===== src/rtl/instr_fetch_unit_pkg.sv =====
// Shared RISC pipeline definitions: opcode encodings, instruction field
// positions, bubble encoding and the fetch state enum. Decode and the hazard
// unit reuse these.
package riscPkg;

  localparam int OPCODE_MSB = 31;
  localparam int OPCODE_LSB = 26;
  localparam int IMM_MSB    = 15;
  localparam int IMM_LSB    = 0;

  localparam logic [5:0] OP_JUMP = 6'b010101;
  localparam logic [5:0] OP_BRA  = 6'b010110;

  // Encoding used for bubbles and flushed slots.
  localparam logic [31:0] NOP_WORD = 32'h0000_0000;

  typedef enum logic [0:0] {
    RUN  = 1'b0,
    HALT = 1'b1
  } fetch_state_t;

endpackage


===== src/rtl/instr_fetch_unit_if.sv =====
// Bundle between the fetch unit and its surroundings: instruction-memory
// address/data, hazard and branch inputs, IF/ID register outputs, status.
//
// Transfer rule: ifid_instr/ifid_pc carry a real instruction exactly when
// ifid_valid is 1; with ifid_valid 0 the slot is a bubble (NOP_WORD).
// stall is the only backpressure: while it is 1 (and no br_taken) the IF/ID
// register and PC hold, so decode sees the same slot again. br_taken is a
// one-cycle command qualified by itself; br_target is only looked at then.
interface instr_fetch_unit_if;
  import riscPkg::*;

  logic [31:0]  imem_addr;
  logic [31:0]  imem_data;
  logic         stall;
  logic         br_taken;
  logic [31:0]  br_target;
  logic [31:0]  ifid_instr;
  logic [31:0]  ifid_pc;
  logic         ifid_valid;
  logic         halted;
  logic [31:0]  fetch_count;
  fetch_state_t state;

  // Fetch unit side.
  modport master (
    output imem_addr,
    input  imem_data,
    input  stall,
    input  br_taken,
    input  br_target,
    output ifid_instr,
    output ifid_pc,
    output ifid_valid,
    output halted,
    output fetch_count,
    output state
  );

  // Memory / pipeline side.
  modport slave (
    input  imem_addr,
    output imem_data,
    output stall,
    output br_taken,
    output br_target,
    input  ifid_instr,
    input  ifid_pc,
    input  ifid_valid,
    input  halted,
    input  fetch_count,
    input  state
  );

endinterface


===== src/rtl/instr_fetch_unit_predecode.sv =====
// Combinational predecode of the fetched word: spots unconditional jumps so
// the PC can be redirected in the same cycle the jump is fetched.
module fetch_predecode
  import riscPkg::OP_JUMP;
(
  input  logic [5:0]  opcode,
  input  logic [15:0] imm16,
  output logic        is_jump,
  output logic [31:0] jump_target
);

  // Jump target is the zero-extended 16-bit word index.
  always_comb begin
    is_jump     = (opcode == OP_JUMP);
    jump_target = {16'h0000, imm16};
  end

endmodule


===== src/rtl/instr_fetch_unit.sv =====
// Instruction fetch stage: owns the PC, addresses the combinational
// instruction memory, loads the IF/ID register, and handles stalls, taken
// branches (one-bubble flush) and predecoded jumps (zero bubbles).
module instr_fetch_unit
  import riscPkg::fetch_state_t, riscPkg::RUN, riscPkg::HALT,
         riscPkg::OPCODE_MSB, riscPkg::OPCODE_LSB,
         riscPkg::IMM_MSB, riscPkg::IMM_LSB;
#(
  parameter logic [31:0] RESET_PC   = 32'd0,
  parameter int          IMEM_DEPTH = 32,
  parameter logic [31:0] NOP_WORD   = riscPkg::NOP_WORD
) (
  input  logic               clk,
  input  logic               rst,
  instr_fetch_unit_if.master fif
);

  localparam logic [31:0] DEPTH_W = 32'(IMEM_DEPTH);

  fetch_state_t state_q, state_d;
  logic [31:0]  pc_q, pc_d;
  logic [31:0]  instr_q, instr_d;
  logic [31:0]  ipc_q, ipc_d;
  logic         valid_q, valid_d;
  logic [31:0]  count_q, count_d;

  logic         is_jump;
  logic [31:0]  jump_target;
  logic         pc_oob;
  logic         advance;

  fetch_predecode u_predecode (
    .opcode      (fif.imem_data[OPCODE_MSB:OPCODE_LSB]),
    .imm16       (fif.imem_data[IMM_MSB:IMM_LSB]),
    .is_jump     (is_jump),
    .jump_target (jump_target)
  );

  assign pc_oob = (pc_q >= DEPTH_W);
  // A real fetch happens only in RUN with an in-range PC and no stall/flush.
  assign advance = !fif.br_taken && !fif.stall && (state_q == RUN) && !pc_oob;

  // State and datapath registers; reset clears immediately.
  always_ff @(posedge clk or posedge rst) begin
    if (rst) begin
      state_q <= RUN;
      pc_q    <= RESET_PC;
      instr_q <= NOP_WORD;
      ipc_q   <= 32'd0;
      valid_q <= 1'b0;
      count_q <= 32'd0;
    end else begin
      state_q <= state_d;
      pc_q    <= pc_d;
      instr_q <= instr_d;
      ipc_q   <= ipc_d;
      valid_q <= valid_d;
      count_q <= count_d;
    end
  end

  // Next state: a taken branch always restarts fetch; otherwise running off
  // the end of memory halts.
  always_comb begin
    state_d = state_q;
    if (fif.br_taken) begin
      state_d = RUN;
    end else if (!fif.stall && (state_q == RUN) && pc_oob) begin
      state_d = HALT;
    end
  end

  // Datapath next values in priority order: branch, stall, halt, out of
  // range, jump, sequential.
  always_comb begin
    pc_d    = pc_q;
    instr_d = instr_q;
    ipc_d   = ipc_q;
    valid_d = valid_q;
    count_d = count_q;
    if (fif.br_taken) begin
      pc_d    = fif.br_target;
      instr_d = NOP_WORD;
      valid_d = 1'b0;
    end else if (fif.stall) begin
      // hold everything
    end else if ((state_q == HALT) || pc_oob) begin
      instr_d = NOP_WORD;
      valid_d = 1'b0;
    end else begin
      instr_d = fif.imem_data;
      ipc_d   = pc_q;
      valid_d = 1'b1;
      pc_d    = is_jump ? jump_target : (pc_q + 32'd1);
    end
    if (advance && (count_q != 32'hFFFF_FFFF)) begin
      count_d = count_q + 32'd1;
    end
  end

  // Outputs are straight register views; memory address is the live PC.
  always_comb begin
    fif.imem_addr   = pc_q;
    fif.ifid_instr  = instr_q;
    fif.ifid_pc     = ipc_q;
    fif.ifid_valid  = valid_q;
    fif.halted      = (state_q == HALT);
    fif.fetch_count = count_q;
    fif.state       = state_q;
  end

endmodule


===== src/flat_wrapper.sv =====
// flat-port wrapper written by rule: the top's interface ports become plain ports
module instr_fetch_unit_flat import riscPkg::fetch_state_t, riscPkg::RUN, riscPkg::HALT,
         riscPkg::OPCODE_MSB, riscPkg::OPCODE_LSB,
         riscPkg::IMM_MSB, riscPkg::IMM_LSB;
#(
  parameter logic [31:0] RESET_PC   = 32'd0,
  parameter int          IMEM_DEPTH = 32,
  parameter logic [31:0] NOP_WORD   = riscPkg::NOP_WORD
)
  (clk, rst, fif_imem_addr, fif_imem_data, fif_stall, fif_br_taken, fif_br_target, fif_ifid_instr, fif_ifid_pc, fif_ifid_valid, fif_halted, fif_fetch_count, fif_state);
  instr_fetch_unit_if fif_i ();
  input  logic clk;
  input  logic rst;
  output wire logic [$bits(fif_i.imem_addr)-1:0] fif_imem_addr;
  input wire logic [$bits(fif_i.imem_data)-1:0] fif_imem_data;
  input wire logic [$bits(fif_i.stall)-1:0] fif_stall;
  input wire logic [$bits(fif_i.br_taken)-1:0] fif_br_taken;
  input wire logic [$bits(fif_i.br_target)-1:0] fif_br_target;
  output wire logic [$bits(fif_i.ifid_instr)-1:0] fif_ifid_instr;
  output wire logic [$bits(fif_i.ifid_pc)-1:0] fif_ifid_pc;
  output wire logic [$bits(fif_i.ifid_valid)-1:0] fif_ifid_valid;
  output wire logic [$bits(fif_i.halted)-1:0] fif_halted;
  output wire logic [$bits(fif_i.fetch_count)-1:0] fif_fetch_count;
  output wire logic [$bits(fif_i.state)-1:0] fif_state;
  assign fif_imem_addr = fif_i.imem_addr;
  assign fif_i.imem_data = fif_imem_data;
  assign fif_i.stall = fif_stall;
  assign fif_i.br_taken = fif_br_taken;
  assign fif_i.br_target = fif_br_target;
  assign fif_ifid_instr = fif_i.ifid_instr;
  assign fif_ifid_pc = fif_i.ifid_pc;
  assign fif_ifid_valid = fif_i.ifid_valid;
  assign fif_halted = fif_i.halted;
  assign fif_fetch_count = fif_i.fetch_count;
  assign fif_state = fif_i.state;
  instr_fetch_unit #(.RESET_PC(RESET_PC), .IMEM_DEPTH(IMEM_DEPTH), .NOP_WORD(NOP_WORD)) u_core (.clk(clk), .rst(rst), .fif(fif_i));
endmodule

===== config.mk =====
export PLATFORM = asap7
export DESIGN_NAME = instr_fetch_unit_flat
export DESIGN_NICKNAME = d
export VERILOG_FILES = /design/src/rtl/instr_fetch_unit_pkg.sv /design/src/rtl/instr_fetch_unit_if.sv /design/src/rtl/instr_fetch_unit_predecode.sv /design/src/rtl/instr_fetch_unit.sv /design/src/flat_wrapper.sv
export SDC_FILE = /design/constraint.sdc
export NUM_CORES = 1
export LEC_CHECK = 0
export BUFFER_PORTS_ARGS = -buffer_cell BUFx2_ASAP7_75t_R
export CORE_AREA = 1 1 15.7 15.9
export CORNER = BC
export DETAILED_ROUTE_END_ITERATION = 10
export DIE_AREA = 0 0 16.7 16.9
export PLACE_DENSITY_LB_ADDON = 0.15
export SYNTH_ARGS = -nofsm -noshare
export SYNTH_HDL_FRONTEND = slang
export SYNTH_SLANG_ARGS = --single-unit
export TNS_END_PERCENT = 20

===== constraint.sdc =====
# times in ps, capacitances in fF
create_clock -name clk -period 350 [get_ports clk]
set_input_delay 17.5 -clock clk [delete_from_list [all_inputs] [get_ports clk]]
set_output_delay 17.5 -clock clk [all_outputs]
set_load 5 [all_outputs]

# Word level (Yosys, flattened, before mapping)
# Index checks and enable logic that the tools add are counted.
totals:
  register_bits: 130
  wordCells: 42
op_classes:
  n_addsub: 2
  magnitude_cmp: 1
  n_eq_ne: 4
  mux: 12
  n_bitwise: 4
  reduce_logical: 13
op_table:
  columns: ["operator", "count"]
  rows:
  - ["$mux 32", 7]
  - ["$add 32x1->32 const B", 2]
  - ["$ge 32x6->1 const B", 1]
  - ["$ne 32x32->1 const B", 1]
  - ["$eq 6x5->1 const B", 1]
  - ["$logic_and 1x1->1", 6]
  - ["$mux 1", 5]
  - ["$not 1->1", 4]
  - ["$logic_not 1->1", 3]
  - ["$reduce_and 3->1", 1]
  - ["$ne 2x1->1 const B", 1]
  - ["$ne 2x2->1 const B", 1]
  - ["$reduce_and 2->1", 1]
  - ["$reduce_bool 2->1", 1]
  - ["$logic_or 1x1->1", 1]

# Longest topological paths before layout
# Gate-level depths: netlist of run 1.
depth:
  depth_word: 5
  depth_mapped: 8

# Modules after synthesis
# A second synthesis of run 1 with hierarchy kept.
hier_totals:
  cells_unflattened: 754
  hier_area_um2: 104.305
by_module_without_submodules:
  columns: ["mod", "instances", "cells_each", "area_each_um2"]
  rows:
  - ["instr_fetch_unit", 1, 716, 101.593]
  - ["fetch_predecode", 1, 38, 2.712]

# Worst setup path after synthesis of run 1
# Ideal clock, no wire load.
synth_path:
  path_type: "register -> register"
  from: "register u_core.pc_q[12] (netlist: u_core.fif.imem_addr[12])"
  to: "register u_core.count_q[9] (netlist: u_core.fif.fetch_count[9])"
  arrival_ps: 211.0
  required_time_ps: 334.6
  slack_ps: 123.7
  path_stages_with_launch: 7
  path_cell_list: "DFFASRHQNx1 AND4x1 AND5x1 AND4x2 BUFx6f AND5x1 XNOR2x1"
synth_between:
  elab_chain_len: 4
synth_rtl:
  columns: ["item", "line_no", "rtl"]
  rows:
  - ["start: declaration", "instr_fetch_unit.sv:21", "logic [31:0] pc_q, pc_d;"]
  - ["start signal: assignment", "instr_fetch_unit.sv:54", "pc_q <= pc_d;"]
  - ["$ge 32x6->1", "instr_fetch_unit.sv:39", "assign pc_oob = (pc_q >= DEPTH_W);"]
  - ["$logic_not 1->1", "instr_fetch_unit.sv:41", "assign advance = !fif.br_taken && !fif.stall && (state_q == RUN) && !pc_oob;"]
  - ["$logic_and 1x1->1", "instr_fetch_unit.sv:41", null]
  - ["$logic_and 1x1->1", "instr_fetch_unit.sv:96", "if (advance && (count_q != 32'hFFFF_FFFF)) begin"]
  - ["end signal: assignment", "instr_fetch_unit.sv:58", "count_q <= count_d;"]
  - ["end: declaration", "instr_fetch_unit.sv:25", "logic [31:0] count_q, count_d;"]
# Every way passes these cells.
# A chain may end at the register's enable or synchronous reset.

# Final worst setup path of run 1
layout_path:
  from: "register u_core.pc_q[12] (netlist: u_core.fif.imem_addr[12])"
  to: "register u_core.instr_q[8] (netlist: u_core.fif.ifid_instr[8])"
layout_between:
  elab_chain_len: 5
layout_rtl:
  columns: ["item", "line_no", "rtl"]
  rows:
  - ["$ge 32x6->1", "instr_fetch_unit.sv:39", null]
  - ["$logic_or 1x1->1", "instr_fetch_unit.sv:87", "end else if ((state_q == HALT) || pc_oob) begin"]
  - ["$mux 32", "instr_fetch_unit.sv:87", null]
  - ["$mux 32", "instr_fetch_unit.sv:85", "end else if (fif.stall) begin"]
  - ["$mux 32", "instr_fetch_unit.sv:81", "if (fif.br_taken) begin"]
  - ["end signal: assignment", "instr_fetch_unit.sv:55", "instr_q <= instr_d;"]
  - ["end: declaration", "instr_fetch_unit.sv:22", "logic [31:0] instr_q, instr_d;"]
# Every way passes these cells. The select of a mux whose other input is x is not followed.

==> results of run 1 <==
==> flip-flops by register name, summed over array words and instances, names as in the netlist <==
signal and flops:
u_core.fif.imem_addr 32, u_core.fif.ifid_pc 32, u_core.fif.fetch_count 32, u_core.fif.ifid_valid 1, u_core.fif.halted 1, u_core.fif.ifid_instr 32
==> per-layer routing <==
metal  part of all wire  wire, um  vias to the layer above  GRT usage
M5                0.048       111                        0     0.0336
M4                 0.10       238                      146     0.0356
M3                 0.49      1150                      566      0.200
M6                    0         0                        0          0
M1                    -         -                     2990          -
M7                    0         0                        -          0
M2                 0.35       827                     4232      0.220
==> area by class of cell <==
cell class	instances	area (um^2)	share of cell area
sequential	130	49.3	0.365
multi-input combinational	335	36.6	0.271
timing repair buffer	395	29.0	0.215
inverter	137	6.02	0.0446
tie	130	5.69	0.0422
clock buffer	19	3.67	0.0272
tap	108	3.15	0.0234
clock inverter	13	1.41	0.0105
==> logic make-up after synthesis <==
kind of cell	share of synthesized area
other	0.000461
XOR/XNOR	0.0551
flip-flops	0.520
buffers and inverters	0.0935
AO/OA/AOI/OAI	0.133
AND/OR/NAND/NOR	0.198
==> cells in the final DEF (no fill, tap or decap), types with 21 or more instances in the layout <==
cell type                synthesis  final
NOR2x1_ASAP7_75t_R              46     46
INVx1_ASAP7_75t_R              137    136
BUFx2_ASAP7_75t_R               25    388
AO21x1_ASAP7_75t_R              41     41
AO22x1_ASAP7_75t_R              21     21
TIEHIx1_ASAP7_75t_R              1    130
OR4x1_ASAP7_75t_R               23     23
DFFASRHQNx1_ASAP7_75t_R        130    130
AND3x1_ASAP7_75t_R              37     37
==> report_power, final <==
| part | switching [mW] | internal [mW] |
|---|---|---|
| Sequential | 0.0215 | 0.426 |
| Clock | 0.261 | 0.318 |
| Combinational | 0.113 | 0.0963 |
==> stage by stage <==
step                total power [mW]  setup slack (ps)  area (um^2)  instances   util
finish                          1.24              57.2          135       1267  0.632
global route                    1.27              54.3          135       1267  0.632
CTS                             1.24              71.6          134       1254  0.628
detailed placement             0.624              86.2          116       1046  0.544
global placement               0.624              89.5          116       1046  0.544
floorplan                      0.579              90.5          100        767      -
==> worst max-delay path by stage <==
stage	startpoint	to	slack (ps)	cells past startpoint
after floorplan	rst	u_core.fif.fetch_count[0]	91	1
after global placement	u_core.fif.imem_addr[5]	u_core.fif.ifid_instr[6]	90	5
after detailed placement	u_core.fif.imem_addr[5]	u_core.fif.ifid_instr[6]	86	5
after CTS	u_core.fif.imem_addr[5]	u_core.fif.ifid_instr[6]	72	6
after global routing	u_core.fif.imem_addr[5]	u_core.fif.ifid_instr[9]	54	6
final	u_core.fif.imem_addr[12]	u_core.fif.ifid_instr[8]	57	6
==> worst max-delay path, stage by stage (launching register included) <==
cell	delay [ps]
DFFASRHQNx1_ASAP7_75t_R	53
AND4x1_ASAP7_75t_R	26
AND5x1_ASAP7_75t_R	40
AND4x2_ASAP7_75t_R	54
BUFx6f_ASAP7_75t_R	28
AO32x1_ASAP7_75t_R	32
BUFx2_ASAP7_75t_R	14
==> metrics.log, run 1 <==
INFO  metric num-fill-cells = 1167
INFO  metric netlist_instances = 638
INFO  metric power.static_leakage = 73.8 nW
INFO  metric floorplan.core_area = 213 um^2
INFO  metric fraction_of_post_synthesis_cell_area_in_the_top_cell_type_by_area = 0.520
INFO  metric initial_core_util = 0.444
INFO  metric routed_wirelength = 2.33 mm
INFO  metric hold_path.startpoint = fif_br_target[29]
INFO  metric timing.max_slew.rel_slack = 0.401
INFO  metric area_growth_syn_to_layout = 42.3%
INFO  metric floorplan.die.width = 16.7 um
INFO  metric fp-row-count = 54
INFO  metric avgSynthCellArea = 0.149 um^2
INFO  metric synth.top_cells.by_area = DFFASRHQNx1_ASAP7_75t_R, INVx1_ASAP7_75t_R, NOR2x1_ASAP7_75t_R
INFO  metric run_status = finished clean
INFO  metric final_antenna_net_count = 0
INFO  metric gr-usage-all-layers = 0.0996
INFO  metric synth-warning-count = 1
INFO  metric final_net_count = 1214
INFO  metric via_per_inst = 6.26
INFO  metric synth.cell_area = 94.8 um^2
INFO  metric rsz_0062_raised_after_global_routing = false
INFO  metric die_height = 16.9 um
INFO  metric timing.hold.ws = 0.336 ps
INFO  metric route.detailed.wl_per_inst = 1.84 um
INFO  metric hold_path_class = input pin to flop
INFO  metric ff2ff_setup_slack = 57 ps
INFO  metric cp.arrival = 340 ps
INFO  metric most_numerous_cell_in_the_yosys_netlist = INVx1_ASAP7_75t_R
INFO  metric clk_root_buffer_cell = BUFx4_ASAP7_75t_R
INFO  metric worst_ir_drop_vdd = 3.34 mV
INFO  metric clock_skew = 7.52 ps
INFO  metric report.final.hold_viol_count = 0
INFO  metric fraction_of_registers_with_async_set_reset = 1.00
INFO  metric synth_commonest_cells = INVx1_ASAP7_75t_R, DFFASRHQNx1_ASAP7_75t_R, NOR2x1_ASAP7_75t_R
INFO  metric final_replace_weighted_congestion = 0.568
INFO  metric synth_top_area_cell = DFFASRHQNx1_ASAP7_75t_R
INFO  metric post_cts.resized_instances = 0
INFO  metric r2r_cells = 6
INFO  metric cts.path.max_buffers = 2
INFO  metric critPathKind = flop to flop
INFO  metric h-tree-depth = 4
INFO  metric cts_hold_buf = 176
INFO  metric timing.hold.worst_endpoint = u_core.fif.imem_addr[29]
INFO  metric drive_above_1_share = 0.418
INFO  metric drt_iter0_drc = 198
INFO  metric tritoncts_num_sinks = 130
INFO  metric power_density = 9170 nW/um^2
INFO  metric port_buffers = 198
INFO  metric grt_first_pass_wirelength = 3.62 mm
INFO  metric timing.final.max_slew_violations = 0
INFO  metric post-dp-hpwl = 1.59 mm
INFO  metric worst_pin_slew = 192 ps
INFO  metric cap_violations = 0
INFO  metric endpoint_type_of_the_worst_setup_path = flop
INFO  metric remaining_drc_errors = 0
INFO  metric synth_ff_type = DFFASRHQNx1_ASAP7_75t_R
INFO  metric clock_latency = 66 ps
INFO  metric floorplan.io_pins = 199
INFO  metric r2r_end = u_core.fif.ifid_instr[8]
INFO  metric finalWorstPathRequiredPeriod = 293 ps
INFO  metric drt_pre_antenna_iters = 4
INFO  metric hold_depth = 5
INFO  metric clkTransAtPathRegs = 14 ps
INFO  metric routed_vias = 7934
INFO  metric synth_cell_types = 39
INFO  metric cts_setup_buffers = 0
INFO  metric setup.worst_path.start_class = flop
INFO  metric insertedDiodeCount = 0
INFO  metric crit-reg2reg-launch = u_core.fif.imem_addr[12]
INFO  metric cts_tree = done
INFO  metric synth.ff_latch_count = 130
INFO  metric fmax = 3420 MHz
INFO  metric final-setup-viol-count = 0
INFO  metric numCtsBuffers = 17
INFO  metric first_global_vias = 7408
INFO  metric dieArea = 282 um^2
INFO  metric worst_ep_required_time = 397 ps
INFO  metric synth_seq_area_share = 0.520
INFO  metric grt.overflow.total = 0
INFO  metric timing.setup.tns = 0 ps
INFO  metric timing.critical_path.fanout_max = 42
INFO  metric largest_net_degree_at_the_start_of_global_routing = 65
INFO  metric final.period_utilization = 0.836
(Power assumes the default switching activity.)
==> run 2, diff against run 1 <==
ABC_AREA = 1   (was unset)
CORE_AREA = 1 1 17.6 17.8   (was 1 1 15.7 15.9)
DIE_AREA = 0 0 18.6 18.8   (was 0 0 16.7 16.9)
clock period = 270 ps   (was 350 ps; I/O delays follow)
==> run 2 against run 1 <==
Net effect:
- synthesized area increased by 29%
- first-iteration DRC count shrank 34%
- largest cell class is now multi-input gates
- count of clock-buffer cells in the layout decreased by 1
- critical endpoint is now u_core.fif.ifid_instr[31]
- critical path type unchanged
- critical path depth increased by 3
- synthesized cell count increased by 40%
- sequential power rose by 20%
- combinational power is 74% higher
- worst setup slack lost 26 ps
- non-clock buffer count grew 20
- register-to-register slack got worse by 26 ps
==> metrics.log, run 2 <==
INFO  metric drt_pre_antenna_iters = 4 (unchanged)
INFO  metric synth.ff_latch_count = 130 (unchanged)
INFO  metric cts_tree = done
INFO  metric timing.setup.tns = 0 ps (unchanged)
INFO  metric timing.critical_path.fanout_max = 17 (-60%)
INFO  metric via_per_inst = 6.01 (-4.0%)
INFO  metric cts.path.max_buffers = 2 (unchanged)
INFO  metric die_height = 18.8 um (+11%)
INFO  metric clock_skew = 4.86 ps (-2.66 ps)
INFO  metric synth_cell_types = 30 (-23%)
INFO  metric synth-xor-area-share = 0.0407 (-0.0143)
INFO  metric fraction_of_post_synthesis_cell_area_in_the_top_cell_type_by_area = 0.404 (-0.116)
INFO  metric critical-path-max-stage-delay = 53 ps (about the same)
INFO  metric final_net_count = 1481 (+22%)
INFO  metric crit_path_top_delay_cell = DFFASRHQNx1_ASAP7_75t_R
INFO  metric preCtsSetupSlack = 36.1 ps (-50.1 ps)
INFO  metric clk_root_buffer_cell = BUFx4_ASAP7_75t_R
INFO  metric synth_top_area_cell = DFFASRHQNx1_ASAP7_75t_R
INFO  metric synth.top_cells.by_area = DFFASRHQNx1_ASAP7_75t_R, NOR2x1_ASAP7_75t_R, NAND2x2_ASAP7_75t_R
INFO  metric endpoint_type_of_the_worst_setup_path = flop
INFO  metric floorplan.io_pins = 199 (unchanged)
INFO  metric synth.cell_area = 122 um^2 (+29%)
INFO  metric combinational_family_with_the_most_area_after_synthesis = simple AND/OR/NAND/NOR gates
INFO  metric report.final.hold_viol_count = 0 (unchanged)
INFO  metric run_status = finished clean
INFO  metric mostFrequentLayoutCell = BUFx2_ASAP7_75t_R
INFO  metric initial_core_util = 0.449 (+0.00426)
INFO  metric grt.overflow.total = 0 (unchanged)
INFO  metric grt_first_pass_wirelength = 4.45 mm (+23%)
INFO  metric synth_seq_area_share = 0.404 (-0.116)
INFO  metric finalWorstPathRequiredPeriod = 239 ps (-53.7 ps)
INFO  metric crit-reg2reg-launch = u_core.fif.imem_addr[6]
INFO  metric tritoncts_num_sinks = 130 (unchanged)
INFO  metric cap_violations = 0 (unchanged)
INFO  metric multi_input_area = 61.6 um^2 (+68%)
INFO  metric drive_above_1_share = 0.437 (+0.0184)
INFO  metric m3RoutedLength = 1.37 mm (+18%)
INFO  metric insertedDiodeCount = 0 (unchanged)
INFO  metric routed_vias = 9308 (+17%)
INFO  metric netlist_instances = 892 (+40%)
INFO  metric wl_m2 = 1.10 mm (+33%)
INFO  metric timing.max_slew.rel_slack = 0.595 (+0.194)
INFO  metric num-fill-cells = 1583 (+36%)
INFO  metric power_density = 10300 nW/um^2 (+13%)
INFO  metric worst_ir_drop_vdd = 5.66 mV (+69%)
INFO  metric area_growth_syn_to_layout = 35.2%
INFO  metric synth_simple_gate_area_share = 0.315 (+0.117)
INFO  metric hold_path.startpoint = fif_imem_data[8]
INFO  metric hold_path_class = input pin to flop
INFO  metric worst_pin_slew = 130 ps (-62.0 ps)
INFO  metric worst_ep_required_time = 328 ps (-70 ps)
INFO  metric floorplan.core_area = 272 um^2 (+28%)
INFO  metric h-tree-depth = 4 (unchanged)
INFO  metric timing.critical_path.from = u_core.fif.imem_addr[6]
INFO  metric fp-row-count = 61 (+13%)
INFO  metric path_cells = NAND2x1 > NOR2x1 > NAND2x1 > NOR2x2 > NAND3x2 > NOR2x2 > BUFx3 > AO21x1 > BUFx2
INFO  metric dieArea = 350 um^2 (+24%)
INFO  metric power.static_leakage = 88.1 nW (+19%)
INFO  metric cp.arrival = 297 ps (-43 ps)
INFO  metric port_buffers = 198 (unchanged)
INFO  metric worst_slack = 31.0 ps (-26.3 ps)
INFO  metric final_replace_weighted_congestion = 0.557 (-1.8%)
INFO  metric fraction_of_registers_with_async_set_reset = 1.00 (unchanged)
INFO  metric layout.core_utilization = 0.607 (-0.0254)
INFO  metric fmax = 4180 MHz (+22%)
INFO  metric numCtsBuffers = 17 (unchanged)
INFO  metric clock_latency = 63 ps (-3 ps)
INFO  metric clkTransAtPathRegs = 14 ps (about the same)
INFO  metric final_antenna_net_count = 0 (unchanged)
INFO  metric avgSynthCellArea = 0.137 um^2 (-7.9%)
INFO  metric final_cell_mix = BUFx2_ASAP7_75t_R, INVx1_ASAP7_75t_R, DFFASRHQNx1_ASAP7_75t_R, TIEHIx1_ASAP7_75t_R, NOR2x1_ASAP7_75t_R
INFO  metric drt_iter0_drc = 131 (-34%)
INFO  metric floorplan.die.width = 18.6 um (+11%)
INFO  metric first_global_vias = 8978 (+21%)
INFO  metric critPathKind = flop to flop
INFO  metric final.period_utilization = 0.885 (+0.0488)
INFO  metric largest_net_degree_at_the_start_of_global_routing = 44 (-32%)
INFO  metric synth_ff_type = DFFASRHQNx1_ASAP7_75t_R
INFO  metric synth_fa_ha_area_frac = 0 (unchanged)
INFO  metric timing.final.max_slew_violations = 0 (unchanged)
INFO  metric compound_cell_area_share_of_the_yosys_netlist = 0.149 (+0.0164)
INFO  metric routed_wirelength = 2.86 mm (+23%)
INFO  metric synth-warning-count = 1 (unchanged)
INFO  metric final-setup-viol-count = 0 (unchanged)
INFO  metric rsz_0062_raised_after_global_routing = false
INFO  metric remaining_drc_errors = 0 (unchanged)
INFO  metric gr-usage-all-layers = 0.0997 (about the same)
INFO  metric route.detailed.wl_per_inst = 1.84 um (+0.32%)
INFO  metric setup.worst_path.start_class = flop
INFO  metric m4RoutedLength = 260 um (+9.2%)
INFO  metric post-dp-hpwl = 2.09 mm (+32%)
INFO  metric most_numerous_cell_in_the_yosys_netlist = INVx1_ASAP7_75t_R
INFO  metric post_cts.resized_instances = 0 (unchanged)
INFO  metric synth_commonest_cells = INVx1_ASAP7_75t_R, DFFASRHQNx1_ASAP7_75t_R, NOR2x1_ASAP7_75t_R
INFO  metric timing.hold.ws = 2.68 ps (+2.34 ps)
INFO  metric final-seq-area = 49.3 um^2 (unchanged)
-- run 2: path summary, 6_finish.rpt --
| check | endpoint | slack, ps | cells after the start |
|---|---|---|---|
| min in group asynchronous | u_core.fif.imem_addr[5] | 14 | 7 |
| max in group asynchronous | u_core.fif.imem_addr[12] | 172 | 8 |
| max | u_core.fif.ifid_instr[31] | 31 | 9 |
| max reg2reg | u_core.fif.ifid_instr[31] | 31 | 9 |
| min | u_core.fif.ifid_instr[8] | 3 | 6 |
| min reg2reg | u_core.fif.ifid_pc[25] | 41 | 1 |
-- run 2: report_power, final --
group | internal (mW) | leakage [nW] | switching, mW
clock | 0.421 | 4.76 | 0.382
combinational | 0.162 | 69.0 | 0.203
sequential | 0.513 | 14.3 | 0.0254
total | 1.10 | 88.1 | 0.610
-- run 2: cell families after synthesis --
logic type      Yosys count
flops                   130
simple gates            364
xor+xnor                 31
other cells               1
buf+inv                 203
compound gates          163
-- run 2: area by class of cell --
type | instances | share of cell area
Inverter | 161 | 0.0432
Multi-Input combinational cell | 558 | 0.373
Tap cell | 122 | 0.0215
Sequential cell | 130 | 0.298
Tie cell | 130 | 0.0344
Clock inverter | 14 | 0.0197
Clock buffer | 18 | 0.0218
Timing Repair Buffer | 415 | 0.187
-- run 2: metrics by stage --
stage	total power, mW	instances	area (um^2)
final	1.71	1548	165
after global placement	0.850	1323	144
after detailed placement	0.851	1323	144
after CTS	1.71	1548	165
after global routing	1.76	1548	165
after floorplan	0.785	1021	128
-- run 2: metal layers --
metal,vias up,share of wire,global-route usage
M7,-,0,0
M5,0,0.043,0.0303
M4,128,0.091,0.0347
M6,0,0,0
M2,5053,0.39,0.225
M3,490,0.48,0.200
M1,3637,-,-
-- run 2: what timing repair did --
action,CTS,global route
setup buffers,0,0
hold buffers,193,0
endpoints found under the hold margin,105,0
setup endpoints to repair,0,0
-- run 2: critical path, delay by kind of cell, from the launching register on --
family / cells / cell delay [ps]
buf+inv: 2 / 47
flops: 1 / 53
simple gates: 6 / 106
compound gates: 1 / 23
==> run 3, diff against run 2 <==
ABC_AREA = 0   (was 1)
CAP_MARGIN = 10   (was unset)
CORE_AREA = 1 1 15.7 15.9   (was 1 1 17.6 17.8)
DIE_AREA = 0 0 16.7 16.9   (was 0 0 18.6 18.8)
==> run 3 against run 2 <==
Net effect:
- combinational power fell by 21%
- register-to-register slack got worse by 24 ps
- sequential power rose by 7.2%
- via count fell by 12%
- clock skew fell by 0.24 ps
- utilization rose by 3.8 points
- maximum frequency fell by 9.2%
- non-clock buffer count rose by 19
- cell area fell by 17%
- power fell by 7.1%
- critical endpoint is now u_core.fif.ifid_instr[8]
- largest cell class is now flip-flops and latches
- highest routed layer unchanged
==> metrics.log, run 3 (synthesized netlist as in run 1, its figures left out) <==
INFO  metric post-place-cells = 1059 (-20%)
INFO  metric drive_above_1_share = 0.436 (about the same)
INFO  metric grt.overflow.total = 0 (unchanged)
INFO  metric final-seq-area = 49.3 um^2 (unchanged)
INFO  metric cts.path.max_buffers = 2 (unchanged)
INFO  metric finalWorstPathRequiredPeriod = 263 ps (+24.1 ps)
INFO  metric report.final.hold_viol_count = 0 (unchanged)
INFO  metric final_replace_weighted_congestion = 0.556 (-0.20%)
INFO  metric numCtsBuffers = 17 (unchanged)
INFO  metric multi_input_area = 36.6 um^2 (-41%)
INFO  metric dieArea = 282 um^2 (-19%)
INFO  metric routed_vias = 8160 (-12%)
INFO  metric fmax = 3800 MHz (-9.2%)
INFO  metric floorplan.io_pins = 199 (unchanged)
INFO  metric timing.critical_path.from = u_core.fif.imem_addr[14]
INFO  metric setup.worst_path.start_class = flop
INFO  metric ff2ff_setup_slack = 7 ps (-24 ps)
INFO  metric fp-row-count = 54 (-11%)
INFO  metric cp.arrival = 310 ps (+13 ps)
INFO  metric insertedDiodeCount = 0 (unchanged)
INFO  metric final-setup-viol-count = 0 (unchanged)
INFO  metric drt_pre_antenna_iters = 4 (unchanged)
INFO  metric post-dp-hpwl = 1.60 mm (-23%)
INFO  metric clk_root_buffer_cell = BUFx4_ASAP7_75t_R
INFO  metric clock_skew = 4.62 ps (-0.243 ps)
INFO  metric endpoint_type_of_the_worst_setup_path = flop
INFO  metric hold_depth = 5 (-1)
INFO  metric hold_path_class = input pin to flop
INFO  metric worst_pin_slew = 182 ps (+52.8 ps)
INFO  metric route.detailed.wl_per_inst = 1.86 um (+0.92%)
INFO  metric crit_path_end = u_core.fif.ifid_instr[8]
INFO  metric via_per_inst = 6.26 (+4.1%)
INFO  metric clock_latency = 62 ps (about the same)
INFO  metric drt_iter0_drc = 170 (+30%)
INFO  metric num-fill-cells = 1169 (-26%)
INFO  metric rsz_0062_raised_after_global_routing = false
INFO  metric floorplan.die.width = 16.7 um (-10%)
INFO  metric final.period_utilization = 0.975 (+0.0893)
INFO  metric remaining_drc_errors = 0 (unchanged)
INFO  metric final_net_count = 1253 (-15%)
INFO  metric layout.cells.non_filler = 1304 (-16%)
INFO  metric gr-usage-all-layers = 0.104 (+0.00441)
INFO  metric worst_ep_required_time = 317 ps (-11 ps)
INFO  metric initial_core_util = 0.444 (-0.00426)
INFO  metric placement.cell_area = 117 um^2 (-19%)
INFO  metric mostFrequentLayoutCell = BUFx2_ASAP7_75t_R
INFO  metric timing.setup.tns = 0 ps (unchanged)
INFO  metric final_cell_mix = BUFx2_ASAP7_75t_R, INVx1_ASAP7_75t_R, DFFASRHQNx1_ASAP7_75t_R, TIEHIx1_ASAP7_75t_R, NOR2x1_ASAP7_75t_R
INFO  metric floorplan.core_area = 213 um^2 (-22%)
INFO  metric post_cts.resized_instances = 0 (unchanged)
INFO  metric tritoncts_num_sinks = 130 (unchanged)
INFO  metric h-tree-depth = 4 (unchanged)
INFO  metric crit-reg2reg-launch = u_core.fif.imem_addr[14]
INFO  metric worst_ir_drop_vdd = 5.23 mV (-7.6%)
INFO  metric cts_tree = done
INFO  metric first_global_vias = 7829 (-13%)
INFO  metric final_antenna_net_count = 0 (unchanged)
INFO  metric fin_area = 137 um^2 (-17%)
INFO  metric routed_wirelength = 2.43 mm (-15%)
INFO  metric cap_violations = 0 (unchanged)
INFO  metric largest_net_degree_at_the_start_of_global_routing = 88 (+100%)
INFO  metric power.static_leakage = 76.2 nW (-14%)
INFO  metric critPathKind = flop to flop
INFO  metric timing.critical_path.fanout_max = 27 (+10)
INFO  metric grt_first_pass_wirelength = 3.78 mm (-15%)
INFO  metric cts_setup_buffers = 0 (unchanged)
INFO  metric power_density = 11500 nW/um^2 (+12%)
INFO  metric timing.max_slew.rel_slack = 0.430 (-0.165)
INFO  metric port_buffers = 198 (unchanged)
INFO  metric run_status = finished clean
INFO  metric die_height = 16.9 um (-10%)
INFO  metric r2r_cells = 6 (-3)
INFO  metric clkTransAtPathRegs = 12 ps (-2 ps)
INFO  metric timing.hold.ws = 2.38 ps (-0.301 ps)
INFO  metric area_growth_syn_to_layout = 45.0%
INFO  metric r2r_end = u_core.fif.ifid_instr[8]
INFO  metric timing.final.max_slew_violations = 0 (unchanged)
-- run 3: changes by cell type in the layout (fill, tap and decap cells not counted), moves of 31 or more --
cell                 delta
NAND2x1_ASAP7_75t_R    -64
NAND2x2_ASAP7_75t_R    -66
XOR2x2_ASAP7_75t_R     -31
NOR2x1_ASAP7_75t_R     -82
OAI21x1_ASAP7_75t_R    -52
-- run 3: routing by layer --
layer  GRT usage  wire (um)  vias to the layer above
M7             0          0                        -
M6             0          0                        0
M5        0.0375        126                        0
M4        0.0315        238                      149
M3         0.218       1220                      542
M2         0.223        843                     4400
M1             -          -                     3069
-- run 3: worst min-delay path by stage --
| stage | startpoint | to |
|---|---|---|
| finish | fif_br_target[6] | u_core.fif.imem_addr[6] |
| global route | fif_br_target[6] | u_core.fif.imem_addr[6] |
| CTS | fif_br_target[6] | u_core.fif.imem_addr[6] |
| detailed placement | rst | u_core.fif.ifid_pc[26] |
| global placement | rst | u_core.fif.ifid_pc[26] |
| floorplan | fif_imem_data[27] | u_core.fif.ifid_instr[27] |
-- run 3: area by class of cell --
| class | instances | area share |
|---|---|---|
| Sequential cell | 130 | 0.358 |
| Multi-Input combinational cell | 335 | 0.266 |
| Tap cell | 108 | 0.0229 |
| Clock inverter | 12 | 0.00742 |
| Tie cell | 130 | 0.0414 |
| Clock buffer | 18 | 0.0262 |
| Inverter | 137 | 0.0438 |
| Timing Repair Buffer | 434 | 0.234 |
-- run 3: through the flow --
step	util	power [mW]	setup slack [ps]
floorplan	-	0.750	14.5
global placement	0.549	0.812	26.0
detailed placement	0.549	0.812	21.9
CTS	0.644	1.59	9.53
global route	0.644	1.63	1.49
finish	0.644	1.58	6.88
-- run 3: critical path: stages, from the launching register on --
cell,delay [ps]
DFFASRHQNx1_ASAP7_75t_R,51
AND4x1_ASAP7_75t_R,25
AND5x1_ASAP7_75t_R,40
AND4x2_ASAP7_75t_R,51
BUFx6f_ASAP7_75t_R,27
AO32x1_ASAP7_75t_R,27
BUFx2_ASAP7_75t_R,14
-- run 3: power breakdown --
group	internal (mW)	switching, mW
sequential	0.553	0.0246
combinational	0.133	0.154
clock	0.400	0.320
-- run 3: what timing repair did --
item	CTS	global route
endpoints found under the hold margin	194	0
setup endpoints to repair	0	1
hold buffers	215	0
